$ cat config.mk
export PLATFORM = asap7
export DESIGN_NAME = dport_source
export DESIGN_NICKNAME = d
export VERILOG_FILES = /design/src/rtl/dport_source.sv
export SDC_FILE = /design/constraint.sdc
export NUM_CORES = 1
export LEC_CHECK = 0
export ABC_AREA = 1
export BUFFER_PORTS_ARGS = -buffer_cell BUFx3_ASAP7_75t_R
export CORE_MARGIN = 2.5
export CORE_UTILIZATION = 69
export CORNER = BC
export CTS_BUF_LIST = BUFx8_ASAP7_75t_R
export DETAILED_ROUTE_END_ITERATION = 10
export PLACE_DENSITY = 0.89
export SETUP_SLACK_MARGIN = 50.0
export SYNTH_ARGS = -nofsm -noshare
export SYNTH_HDL_FRONTEND = slang
export SYNTH_SLANG_ARGS = --single-unit
$ cat constraint.sdc
# times in ps, capacitances in fF
create_clock -name clk -period 462 [get_ports clk]
set_input_delay 0 -clock clk [delete_from_list [all_inputs] [get_ports clk]]
set_output_delay 0 -clock clk [all_outputs]
set_load 0.5 [all_outputs]
$ cat src/rtl/dport_source.sv
// rtl/dport_source.sv - host-fed byte FIFO presenting a read port with end-of-stream tracking
//
// Purpose:
//   Bytes pushed by the host side are queued in a circular buffer and presented
//   head-first on the system read port. A push flagged with host_last closes the
//   stream: later pushes are ignored, and once that final byte has been popped
//   dport_eof stays high until reset.
//
// Ports:
//   clk          sole clock, rising edge
//   rst          asynchronous active-high reset
//   host_data    byte offered by the host
//   host_push    push strobe for host_data
//   host_last    marks the pushed byte as the final byte of the stream
//   host_full    high when the FIFO holds DEPTH bytes
//   dport_in     head byte while dport_valid, else 8'h00
//   dport_read   pop strobe from the system side
//   dport_valid  high while the FIFO holds at least one byte
//   dport_eof    high once the final byte has been popped
//   count        bytes currently held
//   overflow     sticky: a push was dropped because the FIFO was full
//   underflow    sticky: a pop was attempted while the FIFO was empty

module dport_source #(
    parameter int DEPTH = 16
) (
    input  logic                   clk,
    input  logic                   rst,
    input  logic [7:0]             host_data,
    input  logic                   host_push,
    input  logic                   host_last,
    output logic                   host_full,
    output logic [7:0]             dport_in,
    input  logic                   dport_read,
    output logic                   dport_valid,
    output logic                   dport_eof,
    output logic [$clog2(DEPTH):0] count,
    output logic                   overflow,
    output logic                   underflow
);

    localparam int AW = $clog2(DEPTH);
    localparam int CW = AW + 1;
    localparam logic [CW-1:0] FULL_COUNT = CW'(DEPTH);

    typedef enum logic [1:0] {
        S_STREAM,
        S_LAST_PENDING,
        S_EOF
    } state_t;

    state_t        state_q, state_d;
    logic [7:0]    mem_q [DEPTH];
    logic [AW-1:0] wr_ptr_q, wr_ptr_d;
    logic [AW-1:0] rd_ptr_q, rd_ptr_d;
    logic [AW-1:0] last_slot_q, last_slot_d;
    logic [CW-1:0] count_q, count_d;
    logic          overflow_q, overflow_d;
    logic          underflow_q, underflow_d;

    logic empty;
    logic full;
    logic pop_ok;
    logic push_req;
    logic push_ok;

    assign empty  = (count_q == '0);
    assign full   = (count_q == FULL_COUNT);
    assign pop_ok = dport_read && !empty;

    // Once the stream is closed, pushes are silently discarded: they are
    // neither stored nor counted as overflow.
    assign push_req = host_push && (state_q == S_STREAM);

    // A full FIFO can still take a byte if the head leaves in the same cycle.
    assign push_ok = push_req && (!full || pop_ok);

    always_comb begin
        state_d     = state_q;
        wr_ptr_d    = wr_ptr_q;
        rd_ptr_d    = rd_ptr_q;
        last_slot_d = last_slot_q;
        count_d     = count_q;
        overflow_d  = overflow_q;
        underflow_d = underflow_q;

        if (push_ok) begin
            wr_ptr_d = wr_ptr_q + AW'(1);
        end
        if (pop_ok) begin
            rd_ptr_d = rd_ptr_q + AW'(1);
        end

        case ({push_ok, pop_ok})
            2'b10:   count_d = count_q + CW'(1);
            2'b01:   count_d = count_q - CW'(1);
            default: count_d = count_q;
        endcase

        if (push_req && full && !pop_ok) begin
            overflow_d = 1'b1;
        end
        if (dport_read && empty) begin
            underflow_d = 1'b1;
        end

        case (state_q)
            S_STREAM: begin
                if (push_ok && host_last) begin
                    last_slot_d = wr_ptr_q;
                    state_d     = S_LAST_PENDING;
                end
            end
            S_LAST_PENDING: begin
                // No pushes are accepted here, so the recorded slot is the
                // youngest entry and is reached only when it is the last one.
                if (pop_ok && (rd_ptr_q == last_slot_q)) begin
                    state_d = S_EOF;
                end
            end
            S_EOF: begin
                state_d = S_EOF;
            end
            default: begin
                state_d = S_STREAM;
            end
        endcase
    end

    always_ff @(posedge clk or posedge rst) begin
        if (rst) begin
            state_q     <= S_STREAM;
            wr_ptr_q    <= '0;
            rd_ptr_q    <= '0;
            last_slot_q <= '0;
            count_q     <= '0;
            overflow_q  <= 1'b0;
            underflow_q <= 1'b0;
        end else begin
            state_q     <= state_d;
            wr_ptr_q    <= wr_ptr_d;
            rd_ptr_q    <= rd_ptr_d;
            last_slot_q <= last_slot_d;
            count_q     <= count_d;
            overflow_q  <= overflow_d;
            underflow_q <= underflow_d;
        end
    end

    // Storage is deliberately not reset; emptiness is tracked by count_q,
    // which masks stale contents from dport_in.
    always_ff @(posedge clk) begin
        if (push_ok && !rst) begin
            mem_q[wr_ptr_q] <= host_data;
        end
    end

    assign dport_valid = !empty;
    assign dport_in    = dport_valid ? mem_q[rd_ptr_q] : 8'h00;
    assign host_full   = full;
    assign dport_eof   = (state_q == S_EOF);
    assign count       = count_q;
    assign overflow    = overflow_q;
    assign underflow   = underflow_q;

endmodule
$ cat asap7_excerpts/config.mk
# Excerpt of asap7/config.mk
# A value set with ?= is a default, which the design's own settings replace.
export DONT_USE_CELLS          = *x1p*_ASAP7* *xp*_ASAP7*
export DONT_USE_CELLS          += SDF* ICG*
export IO_PLACER_H             ?= M4
export IO_PLACER_V             ?= M5
export PLACE_DENSITY ?= 0.60
export MIN_ROUTING_LAYER       ?= M2
export MIN_CLK_ROUTING_LAYER   ?= M4
export MAX_ROUTING_LAYER       ?= M7
$ cat asap7_excerpts/tech.lef
# Excerpt of asap7/lef/asap7_tech_1x_201209.lef
LAYER M1
  TYPE ROUTING ;
  DIRECTION VERTICAL ;
  PITCH 0.036 ;
  WIDTH 0.018 ;
END M1
LAYER M2
  TYPE ROUTING ;
  DIRECTION HORIZONTAL ;
  WIDTH 0.018 ;
  PITCH 0.045 0.036 ;
END M2
LAYER M3
  TYPE ROUTING ;
  DIRECTION VERTICAL ;
  PITCH 0.036 ;
  WIDTH 0.018 ;
END M3
LAYER M4
  TYPE ROUTING ;
  DIRECTION HORIZONTAL ;
  PITCH 0.048 ;
  WIDTH 0.024 ;
END M4
LAYER M5
  TYPE ROUTING ;
  DIRECTION VERTICAL ;
  PITCH 0.048 ;
  WIDTH 0.024 ;
END M5
LAYER M6
  TYPE ROUTING ;
  DIRECTION HORIZONTAL ;
  PITCH 0.064 ;
  WIDTH 0.032 ;
END M6
LAYER M7
  TYPE ROUTING ;
  DIRECTION VERTICAL ;
  PITCH 0.064 ;
  WIDTH 0.032 ;
  TYPE ROUTING ;
  DIRECTION VERTICAL ;
END M7
# Excerpt of asap7/lef/asap7sc7p5t_28_R_1x_220121a.lef
SITE asap7sc7p5t
  CLASS CORE ;
  SIZE 0.054 BY 0.270 ;
END asap7sc7p5t
$ cat asap7_excerpts/setRC.tcl
# Excerpt of asap7/setRC.tcl
# kohm/um and fF/um, for estimates until the routed wires are extracted.
set_layer_rc -layer M2 -resistance 4.62311E-02 -capacitance 1.84542E-01
set_layer_rc -layer M3 -resistance 3.63251E-02 -capacitance 1.53955E-01
set_layer_rc -layer M4 -resistance 2.03083E-02 -capacitance 1.89434E-01
set_layer_rc -layer M5 -resistance 1.93005E-02 -capacitance 1.71593E-01
set_layer_rc -layer M6 -resistance 1.18619E-02 -capacitance 1.76146E-01
set_layer_rc -layer M7 -resistance 1.25311E-02 -capacitance 1.47030E-01
set_wire_rc -signal -resistance 3.23151E-02 -capacitance 1.73323E-01
set_wire_rc -clock -resistance 5.13971E-02 -capacitance 1.44549E-01
$ cat asap7_excerpts/cells.lib
/* Parts of the Liberty data used for synthesis and timing (excerpt, values as in the source). It
   holds, for a selection of cell families, the type with the most total area after synthesis (run
   1). Some cells of the worst setup path after synthesis (run 1) are included. Delay tables are
   given for some arcs of that path. Where several tables fit an arc's edges, the slowest sets its
   delay; tables that set no delay on this path are left out. All files have the units and
   conditions of the first. Everything else is left out. */
/* asap7/lib/NLDM/asap7sc7p5t_AO_RVT_FF_nldm_211120.lib.gz */
library (asap7sc7p5t_AO_RVT_FF_nldm_211120) {
  delay_model : table_lookup;
  capacitive_load_unit (1,ff);
  leakage_power_unit : "1pW";
  time_unit : "1ps";
  voltage_unit : "1V";
  nom_temperature : 0;
  nom_voltage : 0.77;
  operating_conditions (PVT_0P77V_0C) {
    process : 1;
    temperature : 0;
    voltage : 0.77;
  }
  lu_table_template (delay_template_7x7_x1) {
    variable_1 : input_net_transition;
    variable_2 : total_output_net_capacitance;
  }
  cell (AOI21x1_ASAP7_75t_R) {
    area : 0.11664;
    leakage_power () {
      value : 80.7926;
    }
    pin (Y) {
      direction : output;
      function : "(!A1 * !B) + (!A2 * !B)";
      timing () {
        related_pin : "A2";
        timing_sense : negative_unate;
        timing_type : combinational;
        cell_rise (delay_template_7x7_x1) {
          index_1 ("5, 10, 20, 40, 80, 160, 320");
          index_2 ("0.36, 0.72, 1.44, 2.88, 5.76, 11.52, 23.04");
          values ( \
            "6.61904, 7.57595, 9.43794, 13.1391, 20.4504, 35.0378, 64.2007", \
            "7.76555, 8.77546, 10.6628, 14.3608, 21.6687, 36.3202, 65.4578", \
            "9.39493, 10.5845, 12.7651, 16.7629, 24.143, 38.7732, 67.8957", \
            "11.7534, 13.1869, 15.8286, 20.4805, 28.7235, 43.594, 72.5818", \
            "15.2158, 17.0023, 20.3459, 26.1667, 36.0269, 52.7429, 82.5106", \
            "20.6427, 22.9044, 27.1395, 34.3163, 46.5634, 66.3428, 100.886", \
            "29.273, 32.1719, 37.6842, 47.0505, 62.379, 87.3435, 128.041" \
          );
        }
      }
    }
    pin (A1) {
      direction : input;
      capacitance : 1.23979;
    }
    pin (A2) {
      direction : input;
      capacitance : 1.08977;
    }
    pin (B) {
      direction : input;
      capacitance : 1.24162;
    }
  }
}
/* asap7/lib/NLDM/asap7sc7p5t_INVBUF_RVT_FF_nldm_220122.lib.gz */
library (asap7sc7p5t_INVBUF_RVT_FF_nldm_211120) {
  cell (INVx1_ASAP7_75t_R) {
    area : 0.04374;
    leakage_power () {
      value : 32.6162;
    }
    pin (Y) {
      direction : output;
      function : "!A";
    }
    pin (A) {
      direction : input;
      capacitance : 0.683716;
    }
  }
}
/* asap7/lib/NLDM/asap7sc7p5t_OA_RVT_FF_nldm_211120.lib.gz */
library (asap7sc7p5t_OA_RVT_FF_nldm_211120) {
  lu_table_template (delay_template_7x7_x1) {
    variable_1 : input_net_transition;
    variable_2 : total_output_net_capacitance;
  }
  cell (OAI21x1_ASAP7_75t_R) {
    area : 0.11664;
    leakage_power () {
      value : 91.5746;
    }
    pin (Y) {
      direction : output;
      function : "(!A1 * !A2) + (!B)";
      timing () {
        related_pin : "B";
        timing_sense : negative_unate;
        timing_type : combinational;
        when : "(!A1 * A2)";
        cell_fall (delay_template_7x7_x1) {
          index_1 ("5, 10, 20, 40, 80, 160, 320");
          index_2 ("0.72, 1.44, 2.88, 5.76, 11.52, 23.04, 46.08");
          values ( \
            "6.41503, 7.94793, 10.8912, 16.7177, 28.2227, 51.147, 97.0031", \
            "7.78411, 9.36725, 12.2977, 18.1639, 29.6751, 52.5956, 98.4508", \
            "9.66994, 11.7389, 15.2334, 21.1872, 32.652, 55.5896, 101.466", \
            "12.1052, 14.8063, 19.3571, 26.8192, 38.8282, 61.7045, 107.501", \
            "15.1958, 18.5703, 24.6103, 34.2527, 49.8587, 74.4561, 119.809", \
            "19.0765, 23.6156, 31.3625, 44.044, 64.2325, 95.8091, 145.462", \
            "23.9002, 29.6323, 39.6863, 56.1053, 82.5741, 124.173, 187.561" \
          );
        }
      }
    }
    pin (A1) {
      direction : input;
      capacitance : 1.23921;
    }
    pin (A2) {
      direction : input;
      capacitance : 1.07892;
    }
    pin (B) {
      direction : input;
      capacitance : 1.37889;
    }
  }
}
/* asap7/lib/NLDM/asap7sc7p5t_SIMPLE_RVT_FF_nldm_211120.lib.gz */
library (asap7sc7p5t_SIMPLE_RVT_FF_nldm_250407) {
  lu_table_template (delay_template_7x7) {
    variable_1 : input_net_transition;
    variable_2 : total_output_net_capacitance;
  }
  cell (NAND2x1_ASAP7_75t_R) {
    area : 0.08748;
    pin (Y) {
      direction : output;
      function : "(!A) + (!B)";
      timing () {
        related_pin : "A";
        timing_sense : negative_unate;
        timing_type : combinational;
        cell_rise (delay_template_7x7) {
          index_1 ("5, 10, 20, 40, 80, 160, 320");
          index_2 ("0.72, 1.44, 2.88, 5.76, 11.52, 23.04, 46.08");
          values ( \
            "7.75494, 9.7572, 13.6493, 21.2951, 36.4812, 66.7706, 127.311", \
            "9.39398, 11.4082, 15.3268, 23.0008, 38.2052, 68.507, 129.047", \
            "12.2943, 14.6909, 18.764, 26.4519, 41.6977, 72.0438, 132.584", \
            "16.4925, 19.5726, 24.8797, 33.49, 48.736, 79.0879, 139.679", \
            "22.6271, 26.6672, 33.6571, 44.9163, 62.784, 93.2773, 153.858", \
            "31.9254, 37.2873, 46.4897, 61.2265, 84.8613, 121.191, 182.38", \
            "47.13, 54.009, 65.6682, 85.2453, 116.418, 164.373, 238.201" \
          );
        }
      }
    }
    pin (A) {
      direction : input;
      capacitance : 1.07898;
    }
    pin (B) {
      direction : input;
      capacitance : 1.08055;
    }
  }
  cell (NOR3x1_ASAP7_75t_R) {
    area : 0.16038;
    cell_leakage_power : 48.4867;
    leakage_power () {
      value : 48.4867;
    }
    pin (Y) {
      direction : output;
      function : "(!A * !B * !C)";
    }
    pin (A) {
      direction : input;
      capacitance : 1.43523;
    }
    pin (B) {
      direction : input;
      capacitance : 1.39649;
    }
    pin (C) {
      direction : input;
      capacitance : 1.3572;
    }
  }
}
/* asap7/lib/NLDM/asap7sc7p5t_SEQ_RVT_FF_nldm_220123.lib */
library (asap7sc7p5t_SEQ_RVT_FF_nldm_220123) {
  cell (DFFHQNx1_ASAP7_75t_R) {
    area : 0.2916;
    leakage_power () {
      value : 150.698;
    }
    pin (QN) {
      direction : output;
      function : "IQN";
    }
    pin (CLK) {
      direction : input;
      capacitance : 0.52201;
    }
    pin (D) {
      direction : input;
      capacitance : 0.62135;
    }
    ff (IQN,IQNN) {
      clocked_on : "CLK";
      next_state : "!D";
    }
  }
}
# Yosys cells after proc, flatten, opt, wreduce, memory -nomap -nowiden
# Memories as Yosys holds them, arrays and structs flattened.
# Cells that the tools add are included.
# classes
n_addsub,4
n_reduce_logical,19
muxes,7
n_eq_ne,8
# ops
op,n
5-bit case mux with 2 select lines,1
1-bit logical AND,9
4-bit by 1-bit adder with 4-bit output (second input constant),2
8-bit two-way mux,1
2-bit case mux with 3 select lines,1
5-bit by 1-bit adder with 5-bit output (second input constant),1
5-bit == test (second input constant),1
5-bit zero test,1
5-bit by 1-bit subtractor with 5-bit output (second input constant),1
2-bit by 1-bit == test with 1-bit output (second input constant),2
2-bit == test (second input constant),2
4-bit == test,1
1-bit zero test,4
2-bit two-way mux,2
2-bit AND reduction,2
2-bit zero test,1
1-bit two-way mux,2
2-bit by 1-bit != test with 1-bit output (second input constant),1
2-bit != test (second input constant),1
2-bit nonzero test,1
1-bit logical OR,1
# word_totals
output_inout_bits,18
register_bits,21
n_memories,1
inputBits,13
ram_bits,128
word_cells,46
# mem_list
memory,words,word_bits,read_ports,rd_ports_with_merged_regs,wr,line,rtl
mem_q,16,8,1,0,1,53,logic [7:0] mem_q [DEPTH];

# Depth between registers and ports, before layout
# Gate-level depths: netlist (run 1).
# logic_depth
depth_word,8
mapped_depth,12
mapped_depth_nobuf,12

# Least setup slack after synthesis (run 1)
# Ideal clock, no wire load.
# synth_path
path_type,register to register
startpoint,"register count_q[3], in the netlist count[3]"
endpoint,"register count_q[3], in the netlist count[3]"
setup_ps,15.0
synth_period_minus_slack_ps,270.7
arrival_ps,255.8
required_time_ps,447.0
stages_incl_launch_ff,13
path_slack_ps,191.3
n_path_buf,0
path_cell_list,DFFASRHQNx1 NAND2x2 NOR2x1 AOI21x1 NAND2x1 INVx1 FAx1 INVx1 FAx1 XOR2x2 NAND2x1 OAI21x1 NAND2x1
# synth_via
elab_chain_len,7
word_cells_on_any_way,13
classes_between,add/sub: 2; eq/ne: 3; mux: 1; reduce/logical: 7
# synth_rtl
item,line,rtl
start: declaration,57,"logic [CW-1:0] count_q, count_d;"
start signal: assignment,144,count_q <= count_d;
5-bit zero test,67,assign empty = (count_q == '0);
1-bit zero test,69,assign pop_ok = dport_read && !empty;
1-bit logical AND,69,
1-bit logical OR,76,assign push_ok = push_req && (!full || pop_ok);
1-bit logical AND,76,
2-bit by 1-bit == test with 1-bit output / 2-bit == test (equally long branches),94,"case ({push_ok, pop_ok})"
5-bit case mux with 2 select lines / 2-bit nonzero test (equally long branches),--,
# Parallel ways exist; a longest one is shown, timed or not.
# A chain may end at the register's enable or synchronous reset.

# Worst setup path after layout (run 1)
# layout_path
startpoint,register rd_ptr_q[0]
endpoint,output port dport_in[1]
# layout_via
elab_chain_len,2
# layout_rtl
item,line,rtl
start: declaration,55,"logic [AW-1:0] rd_ptr_q, rd_ptr_d;"
start signal: assignment,142,rd_ptr_q <= rd_ptr_d;
memory 16 x 8 bit,--,
8-bit two-way mux,159,assign dport_in = dport_valid ? mem_q[rd_ptr_q] : 8'h00;
end: declaration,33,"output logic [7:0] dport_in,"
# Every way passes these cells.

# The excerpt's cells in the synthesized netlist (run 1)
# synth_cell_usage
cell_type,n,total_area_um2
DFFHQNx1,128,37.325
AOI21x1,173,20.179
NOR3x1,125,20.048
OAI21x1,68,7.932
INVx1,158,6.911
NAND2x1,21,1.837
types not in the excerpt (22),378,41.232
all cells,1051,135.463

# Cell delays on the worst setup path before layout (run 1)
# Ideal clock, no wire load.
# synth_launch
path_type,register to register
launch_clk_at_ps,0.0
# synth_arcs
cell_type,arc,edge_in_out,in_slew_ps,output_load_fF,cell_delay_ps
DFFASRHQNx1,CLK to QN,rise to fall,0.0,4.48,50.6
NAND2x2,B to Y,fall to rise,34.4,3.59,17.3
NOR2x1,A to Y,rise to fall,21.3,2.72,16.8
AOI21x1,A2 to Y,fall to rise,20.2,4.85,21.9
NAND2x1,B to Y,rise to fall,34.5,3.00,16.7
INVx1,A to Y,fall to rise,22.2,5.13,22.7
FAx1,CI to CON,rise to fall,34.1,0.68,17.9
INVx1,A to Y,fall to rise,23.7,3.35,18.3
FAx1,CI to CON,rise to fall,24.8,1.08,18.0
XOR2x2,B to Y,fall to fall,25.7,2.12,24.6
NAND2x1,A to Y,fall to rise,10.8,1.38,11.5
OAI21x1,B to Y,rise to fall,15.7,1.05,9.7
NAND2x1,A to Y,fall to rise,12.2,0.62,9.8
# synth_capture
arrival_ps,255.8
required_time_ps,447.0
path_slack_ps,191.3

==> results of run 1 <==
-- layer usage --
metal	share of wire [%]	up-vias
M4	12	50
M2	36	4902
M1	-	3432
M7	0	-
M6	0	0
M5	1.8	0
M3	50	583
-- state kept, by name, indices dropped and copies added, names as in the netlist --
register / count
count: 5
last_slot_q: 4
mem_q: 128
overflow: 1
rd_ptr_q: 4
state_q: 2
underflow: 1
wr_ptr_q: 4
-- cell usage after synthesis (all sizes together) --
library cell	count	area share [%]
NOR2	135	8.8
DFFASRHQN	21	5.9
AO21	93	6.0
AOI21	173	15
NAND2	22	1.5
XNOR2	4	0.47
OAI21	68	5.9
OA21	4	0.30
DFFHQN	128	28
TIEHI	1	0.032
AND3	2	0.13
BUF	85	5.3
AND2	5	0.32
NOR3	127	15
XOR2	11	1.3
NAND3	6	0.71
FA	2	0.30
OR2	1	0.065
INV	162	5.3
OR4	1	0.075
-- stage by stage --
step	utilization [%]	cell area (µm²)	setup WS, ps	power [mW]
floorplan	-	136	191	1.14
global placement	71.1	136	134	1.26
detailed placement	71.1	136	130	1.26
CTS	74.6	143	120	1.65
global route	74.6	143	103	1.70
finish	74.6	143	114	1.66
-- kinds of logic (layout without fill, tap and decap cells) --
logic type | Yosys count | count (layout) | share of synthesized area (%)
other cells | 1 | 21 | 0.0323
simple gates | 299 | 299 | 26.8
fa+ha+maj | 2 | 2 | 0.301
buf+inv | 247 | 274 | 10.6
xor+xnor | 15 | 15 | 1.78
compound gates | 338 | 338 | 27.1
flops | 149 | 149 | 33.4
-- timing repair --
action | CTS | global route
hold buffers | 34 | 0
endpoints found under the hold margin | 158 | 0
setup endpoints to repair | 0 | 0
setup buffers | 0 | 0
-- critical path, cell delays in order (launching register included) --
cell and delay [ps]:
DFFASRHQNx1 40, BUFx3 33, INVx2 58, BUFx6f 48
AO21x1 25, AO21x1 18, AOI21x1 11, OAI21x1 10
AOI21x1 13, BUFx3 16
-- final cells by class --
type / count / area (µm²) / area share (%)
multi-input combinational: 654 / 75.8 / 53.0
tap: 102 / 2.97 / 2.08
inverter: 162 / 7.16 / 5.00
sequential: 149 / 45.3 / 31.6
timing repair buffer: 80 / 6.68 / 4.66
tie: 21 / 0.919 / 0.641
clock inverter: 13 / 1.04 / 0.723
clock buffer: 19 / 3.32 / 2.32
-- power by group --
group | internal, mW | switching, mW
clock network | 0.200 | 0.198
logic | 0.310 | 0.414
registers | 0.504 | 0.0349
-- final timing paths --
check | from | end | slack, ps | cells past startpoint
max | rd_ptr_q[0] | dport_in[1] | 114 | 9
min | host_data[1] | mem_q[1][1] | 3 | 5
max reg2reg | wr_ptr_q[0] | mem_q[14][3] | 125 | 6
min reg2reg | count[1] | count[1] | 42 | 1
max in group asynchronous | rst | rd_ptr_q[3] | 422 | 4
min in group asynchronous | rst | count[1] | 10 | 4
==> run metrics, run 1 <==
outcome=complete, no violations; drt total wl=2680 µm; Worst Max-Slew Pin Slew=217 ps; final non-filler cell total=1200; 1st-iter DRT viols=168; # placed instances=1134; htree depth=4; Critical Path RT=462 ps; TritonCTS buffer count=17; Via density=7.47; YS warnings=1; Mean Syn Cell Area=0.129 µm²; crit path max fanout=41; Fill cells=918; Crit. End Element=output pin; final worst path period share=75.3%; post-route M2 wirelength=955 µm; clk sinks=149; total number of vias=8967; clock buffer depth=2; CP Launch Type=flip-flop; Setup TNS Final=0 ps; clk slew on worst S/H paths=13 ps; Mapped Area=135 µm²; GRT M4 Usage=2.19%; power density cells=11600 mW/mm²; share of cells above drive strength 1=13.3%; hold_ws=2.61 ps; synth unique cells=28; crit path kind=flip-flop to output pin; GRT busiest layer=M2; Core Region=192 µm²; global-route wire length before repair=4230 µm; Seq cells post-synth=149; min Tclk post-route=348 ps; I/O Buffers=30; later-pin clock latency in the skew report=50 ps; first-pass detailed-route iteration total=4; largest net degree at the start of global routing=42; fin nets=1100; root buffer cell=BUFx8; CP arrival=348 ps; Pleak=79.2 nW; most frequent cells in the layout=AOI21x1 (173), INVx1 (159), NOR2x1 (132); Mapped Cells=1051; Routability Congestion=0.562; DIE HEIGHT=19.0 µm; DIE AREA=361 µm²; ant diodes=0; Final Setup Violations=0; Worst Skew=4.78 ps; total count of max-transition violations in the final report=0; Slew headroom=32.3%; grt M2 use=21.6%; DRC violations left=0; DR WL/cell=2.23 µm; Layout area overhead=5.72%; peak supply drop=4.04 mV; HPWL after DPL=1710 µm; CTS tree=built; Initial Utilization=70.6%; io pins=31; RSZ-0062 raised after global routing=false; M4 wire len=333 µm; commonest non-fill, non-tap cell in the layout=AOI21x1; # resized after CTS=0; Post-DRT Antenna Nets=0; GRT Total Usage=9.00%; GR Util M3=18.1%; x dimension of the die=19.0 µm; vias in the first global route=8045; row cnt=51; post-synthesis sequential area ratio=33.4%; M3 Wirelength=1340 µm; worst hold path type=primary input to flip-flop; Max Cap Violations=0; Peak Freq=2.87 GHz; final hold violation count=0; gr ovfl total=0
Power figures use the tool's default switching activity.
==> run 2, diff against run 1 <==
Settings changed: ABC_AREA 1 to 0, CORE_UTILIZATION 69 to 57, PLACE_DENSITY 0.89 to 0.79.
Clock period 462 ps to 308 ps, I/O delays scaled along.
==> run metrics, run 2 <==
clk slew on worst S/H paths=13 ps (about the same); clock buffer depth=2 (unchanged); M4 wire len=151 µm (was 333 µm); main flop type after synthesis=DFFHQNx1 (unchanged); Mapped Cells=833 (was 1051); Net Sw Frac=33.4% (was 38.9%); ant diodes=0 (unchanged); commonest non-fill, non-tap cell in the layout=NAND2x1 (was AOI21x1); Fill cells=971 (was 918); Post-DRT Antenna Nets=0 (unchanged); fin nets=892 (was 1100); Seq cells post-synth=149 (unchanged); Setup TNS Final=0 ps (unchanged); Comb power frac=45.0% (was 43.6%); Mean Syn Cell Area=0.130 µm² (was 0.129 µm²); crit path max fanout=18 (was 41); min-delay src=host_last (was host_data[1]); Core Region=185 µm² (was 192 µm²); internal power=2.51 mW (was 1.01 mW); x dimension of the die=18.8 µm (was 19.0 µm); Psw=1.26 mW (was 647 µW); FFs w/ async S/R, synth=14.1% (unchanged); first-pass detailed-route iteration total=4 (unchanged); Post-synth top cells=NAND2x1 (188), DFFHQNx1 (128), OA21x2 (115), INVx1 (82), OA211x2 (56) (was AOI21x1 (173), INVx1 (158), NOR2x1 (132), DFFHQNx1 (128), NOR3x1 (125)); peak supply drop=9.68 mV (was 4.04 mV); Worst Max-Slew Pin Slew=133 ps (was 217 ps); Critical Path RT=347 ps (was 462 ps); 1st-iter DRT viols=148 (was 168); worst stage delay on the critical path=65 ps (was 58 ps); Via density=7.11 (was 7.47); Slew headroom=58.6% (was 32.3%); Critical path origin=count[3] (was rd_ptr_q[0]); I/O Buffers=30 (unchanged); htree depth=4 (unchanged); Reg power frac=39.8% (was 32.5%); global-route wire length before repair=3110 µm (was 4230 µm); io pins=31 (unchanged); Worst R2R Start=count[3] (was wr_ptr_q[0]); crit path cell chain=AND4x2 -> AO21x1 -> OR4x2 -> NAND2x1 -> OA21x2 (was BUFx3 -> INVx2 -> BUFx6f -> AO21x1 -> AO21x1 -> AOI21x1 -> OAI21x1 -> AOI21x1 -> BUFx3); M3 Wirelength=1010 µm (was 1340 µm); drt total wl=1950 µm (was 2680 µm); min Tclk post-route=253 ps; Max Cap Violations=0 (unchanged); most frequent cells in the layout=NAND2x1 (188), DFFHQNx1 (128), OA21x2 (115) (was AOI21x1 (173), INVx1 (159), NOR2x1 (132)); post-route M2 wirelength=760 µm (was 955 µm); CP arrival=292 ps (was 348 ps); most flop-heavy register=mem_q (unchanged); vias in the first global route=6464 (was 8045); RSZ-0062 raised after global routing=true (was false); HPWL after DPL=1340 µm (was 1710 µm); row cnt=50 (was 51); final hold violation count=0 (unchanged); Worst Skew=3.14 ps (was 4.78 ps); DR WL/cell=1.98 µm (was 2.23 µm); Routability Congestion=0.562 (about the same); Initial Utilization=58.4% (was 70.6%); GRT Total Usage=6.82% (was 9.00%); crit path kind=flip-flop to flip-flop (was flip-flop to output pin); post-layout util=62.6% (was 74.6%); clk sinks=149 (unchanged); Mapped Area=108 µm² (was 135 µm²); synth unique cells=31 (was 28); largest net degree at the start of global routing=39 (was 42); worst hold path type=primary input to flip-flop (unchanged); later-pin clock latency in the skew report=48 ps (was 50 ps); post-synth top area share=34.5% (was 27.6%); Final Setup Violations=0 (unchanged); DRC violations left=0 (unchanged); cell taking the most area after synthesis=DFFHQNx1 (unchanged); power density cells=32600 mW/mm² (was 11600 mW/mm²); Layout area overhead=7.16% (was 5.72%); Peak Freq=3.95 GHz; clock share of power=15.2% (was 24.0%); max reg flops=128 (unchanged); DIE AREA=352 µm² (was 361 µm²); root buffer cell=BUFx8 (unchanged); top cells by area, synth=DFFHQNx1 (35%), NAND2x1 (15%), OA21x2 (11%) (was DFFHQNx1 (28%), AOI21x1 (15%), NOR3x1 (15%)); area post-placement=110 µm² (was 136 µm²); YS warnings=1 (unchanged); CTS tree=built (unchanged); Crit. End Element=flip-flop (was output pin); post-synthesis sequential area ratio=41.9% (was 33.4%); total number of vias=7032 (was 8967); most numerous cell in the Yosys netlist=NAND2x1 (was AOI21x1); total count of max-transition violations in the final report=0 (unchanged); Crit-path slowest cell=OR4x2 (was INVx2); Pleak=74.4 nW (was 79.2 nW); TritonCTS buffer count=17 (unchanged); gr ovfl total=0 (unchanged); final worst path period share=82.1%; post-route cell area=116 µm² (was 143 µm²); area of the multi-input gates=52.4 µm² (was 75.8 µm²); outcome=complete, no violations (unchanged); DIE HEIGHT=18.8 µm (was 19.0 µm); CP Launch Type=flip-flop (unchanged); Sequential cell area=45.3 µm² (unchanged); share of cells above drive strength 1=35.1% (was 13.3%)
## run 2: final timing paths
check                                       to  slack, ps  cells past startpoint
worst min register to register     mem_q[8][3]         36                      1
worst max-delay path              mem_q[14][4]         55                      5
worst max register to register    mem_q[14][4]         55                      5
min in group asynchronous          wr_ptr_q[1]         11                      4
worst min-delay path            last_slot_q[2]          2                      5
max in group asynchronous             count[0]        271                      4
## run 2: timing repair
action                                  in CTS  in global routing
endpoints found under the hold margin      158                  0
gates resized for setup                      8                  0
endpoints found under the setup margin      45                  9
hold buffers                                25                  0
pin swaps                                    0                  1
setup buffers                                0                  2
## run 2: power groups by stage
stage	Sequential [mW]	Clock, mW	Combinational (mW)
floorplan	1.50	0	1.48
global placement	1.53	0	1.65
detailed placement	1.54	0	1.67
CTS	1.51	0.575	1.69
global route	1.52	0.599	1.77
finish	1.51	0.573	1.70
## run 2: stage by stage
step | setup slack (ps) | hold WS, ps | total power, mW | cells
floorplan | 37.3 | 2.92 | 2.98 | 853
global placement | 48.8 | 17.7 | 3.18 | 931
detailed placement | 42.1 | 18.2 | 3.21 | 931
CTS | 53.5 | 0.926 | 3.77 | 987
global route | 49.0 | 0.576 | 3.89 | 989
finish | 55.0 | 2.49 | 3.78 | 989
## run 2: final cells by class
class / instances / share of cell area [%]
flip-flops and latches: 149 / 39.1
tie cells: 21 / 0.793
well taps: 100 / 2.52
multi-input cells: 529 / 45.2
clock buffers: 18 / 2.72
clock inverters: 13 / 0.881
inverters: 82 / 3.11
repair buffers: 77 / 5.68
## run 2: cells by family after synthesis
kind of cell    Yosys count  share of synthesized area, %
simple gates            278                          23.0
compound gates          236                          23.1
buf+inv                 154                          9.68
flops                   149                          41.9
xor+xnor                 13                          1.93
fa+ha+maj                 2                         0.378
other cells               1                        0.0405
## run 2: worst max-delay path: cells and delay by family (launching register included)
| kind | cells | cell delay [ps] |
|---|---|---|
| AOI/OAI and AO/OA | 2 | 69 |
| DFF | 1 | 55 |
| and+or+nand+nor | 3 | 109 |
## run 2: metal layers
metal | part of all wire [%] | global-route usage [%] | vias up
M6 | 0 | 0 | 0
M5 | 1.4 | 1.40 | 0
M2 | 39 | 15.0 | 3912
M4 | 7.7 | 1.82 | 29
M3 | 52 | 14.7 | 310
M1 | - | - | 2781
M7 | 0 | 0 | -
==> run 3, diff against run 2 <==
Clock period 308 ps to 200 ps, I/O delays scaled along.
==> run metrics, run 3 (synthesis results as in run 2) <==
total number of vias=7625 (was 7032); Max Cap Violations=0 (unchanged); Worst Skew=3.84 ps (was 3.14 ps); M4 wire len=247 µm (was 151 µm); # placed instances=965 (was 931); clock buffer depth=2 (unchanged); final hold violation count=0 (unchanged); drt total wl=2320 µm (was 1950 µm); row cnt=50 (unchanged); HPWL after DPL=1390 µm (was 1340 µm); peak supply drop=12.5 mV (was 9.68 mV); Final Setup Violations=147 (was 0); Via density=7.21 (was 7.11); vias in the first global route=6873 (was 6464); total count of max-transition violations in the final report=0 (unchanged); clk sinks=149 (unchanged); 1st-iter DRT viols=146 (was 148); largest net degree at the start of global routing=44 (was 39); RSZ-0062 raised after global routing=true (unchanged); clk slew on worst S/H paths=14 ps (was 13 ps); most frequent cells in the layout=DFFHQNx1 (128), OA21x2 (115), NAND2x1 (97) (was NAND2x1 (188), DFFHQNx1 (128), OA21x2 (115)); Core Region=185 µm² (unchanged); outcome=finished with violations (was complete, no violations); DR WL/cell=2.19 µm (was 1.98 µm); GRT Total Usage=7.59% (was 6.82%); Layout area overhead=21.9% (was 7.16%); CTS tree=built (unchanged); TritonCTS buffer count=17 (unchanged); later-pin clock latency in the skew report=48 ps (about the same); CP Launch Type=flip-flop (unchanged); I/O Buffers=30 (unchanged); Worst Max-Slew Pin Slew=133 ps (about the same); CP arrival=258 ps (was 292 ps); DRC violations left=0 (unchanged); x dimension of the die=18.8 µm (unchanged); Setup WS pre-CTS=-22.1 ps (was 42.1 ps); Fill cells=809 (was 971); Worst R2R Setup Slack=-31 ps (was 55 ps); commonest non-fill, non-tap cell in the layout=DFFHQNx1 (was NAND2x1); max reg flops=128 (unchanged); Peak Freq=3.87 GHz; power density cells=48900 mW/mm² (was 32600 mW/mm²); crit path kind=flip-flop to output pin (was flip-flop to flip-flop); worst hold path type=primary input to flip-flop (unchanged); min Tclk post-route=258 ps; Crit. End Element=output pin (was flip-flop); most flop-heavy register=mem_q (unchanged); crit path max fanout=35 (was 18); first-pass detailed-route iteration total=4 (unchanged); share of cells above drive strength 1=50.1% (was 35.1%); post-route M2 wirelength=827 µm (was 760 µm); Critical Path RT=200 ps (was 347 ps); Routability Congestion=0.543 (was 0.562); htree depth=4 (unchanged); global-route wire length before repair=3430 µm (was 3110 µm); DIE AREA=352 µm² (unchanged); hold_ws=6.10 ps (was 2.49 ps); final worst path period share=129%; Slew headroom=58.4% (was 58.6%); failing checks=setup timing; Initial Utilization=58.4% (unchanged); Setup TNS Final=-3532 ps (was 0 ps); ant diodes=0 (unchanged); Post-DRT Antenna Nets=0 (unchanged); M3 Wirelength=1210 µm (was 1010 µm); gr ovfl total=0 (unchanged); final non-filler cell total=1058 (was 989); fin nets=960 (was 892); root buffer cell=BUFx8 (unchanged); Pleak=95.4 nW (was 74.4 nW); io pins=31 (unchanged); DIE HEIGHT=18.8 µm (unchanged); final worst setup slack=-58.3 ps (was 55.0 ps)
==> run 3: what timing repair did <==
item / in CTS / in global routing
pin swaps: 19 / 19
gates resized for setup: 64 / 83
hold buffers: 25 / 1
hold endpoints to repair: 158 / 1
endpoints found under the setup margin: 159 / 160
setup buffers: 7 / 10
cloned: 12 / 6
==> run 3: routing by layer <==
layer  share of wire [%]  global-route usage [%]  vias to the layer above
M1                     -                       -                     2916
M2                    36                    17.1                     4200
M3                    52                    16.0                      474
M4                    11                    1.85                       35
M5                   1.2                    1.61                        0
M6                     0                       0                        0
M7                     0                       0                        -
==> run 3: final cells by class <==
type	instances	area [µm²]	area share (%)
clock buffers	17	2.97	2.26
clock inverters	15	1.52	1.15
inverters	82	3.73	2.83
multi-input cells	529	58.6	44.5
flip-flops and latches	149	45.3	34.4
well taps	100	2.92	2.21
tie cells	21	0.919	0.697
repair buffers	145	15.8	12.0
==> run 3: critical path, cell delays in order, from the launching register on <==
cell and delay [ps]:
DFFASRHQNx1 51, BUFx10 26, OA211x2 45, OR3x1 24
AND3x1 14, AO21x1 18, BUFx3 14
==> run 3: worst paths after layout <==
check / start / endpoint / depth (start not counted)
max: rd_ptr_q[0] / dport_in[5] / 6
min: dport_read / underflow / 5
max reg2reg: count[2] / mem_q[12][4] / 10
min reg2reg: mem_q[8][1] / mem_q[8][1] / 1
max in group asynchronous: rst / wr_ptr_q[0] / 4
min in group asynchronous: rst / underflow / 4
==> run 3: stage by stage <==
| stage | area (µm²) | util [%] | power, mW |
|---|---|---|---|
| after global placement | 115 | 62.3 | 5.09 |
| after detailed placement | 115 | 62.3 | 5.14 |
| after CTS | 126 | 68.1 | 6.18 |
| after floorplan | 113 | - | 4.70 |
| final | 132 | 71.2 | 6.44 |
| after global routing | 132 | 71.2 | 6.61 |
==> run 3: power by group <==
part	internal [mW]	switching (mW)	total, mW
Sequential	1.93	0.436	2.37
Combinational	1.87	1.30	3.17
Clock	0.429	0.480	0.909
Total	4.23	2.21	6.44
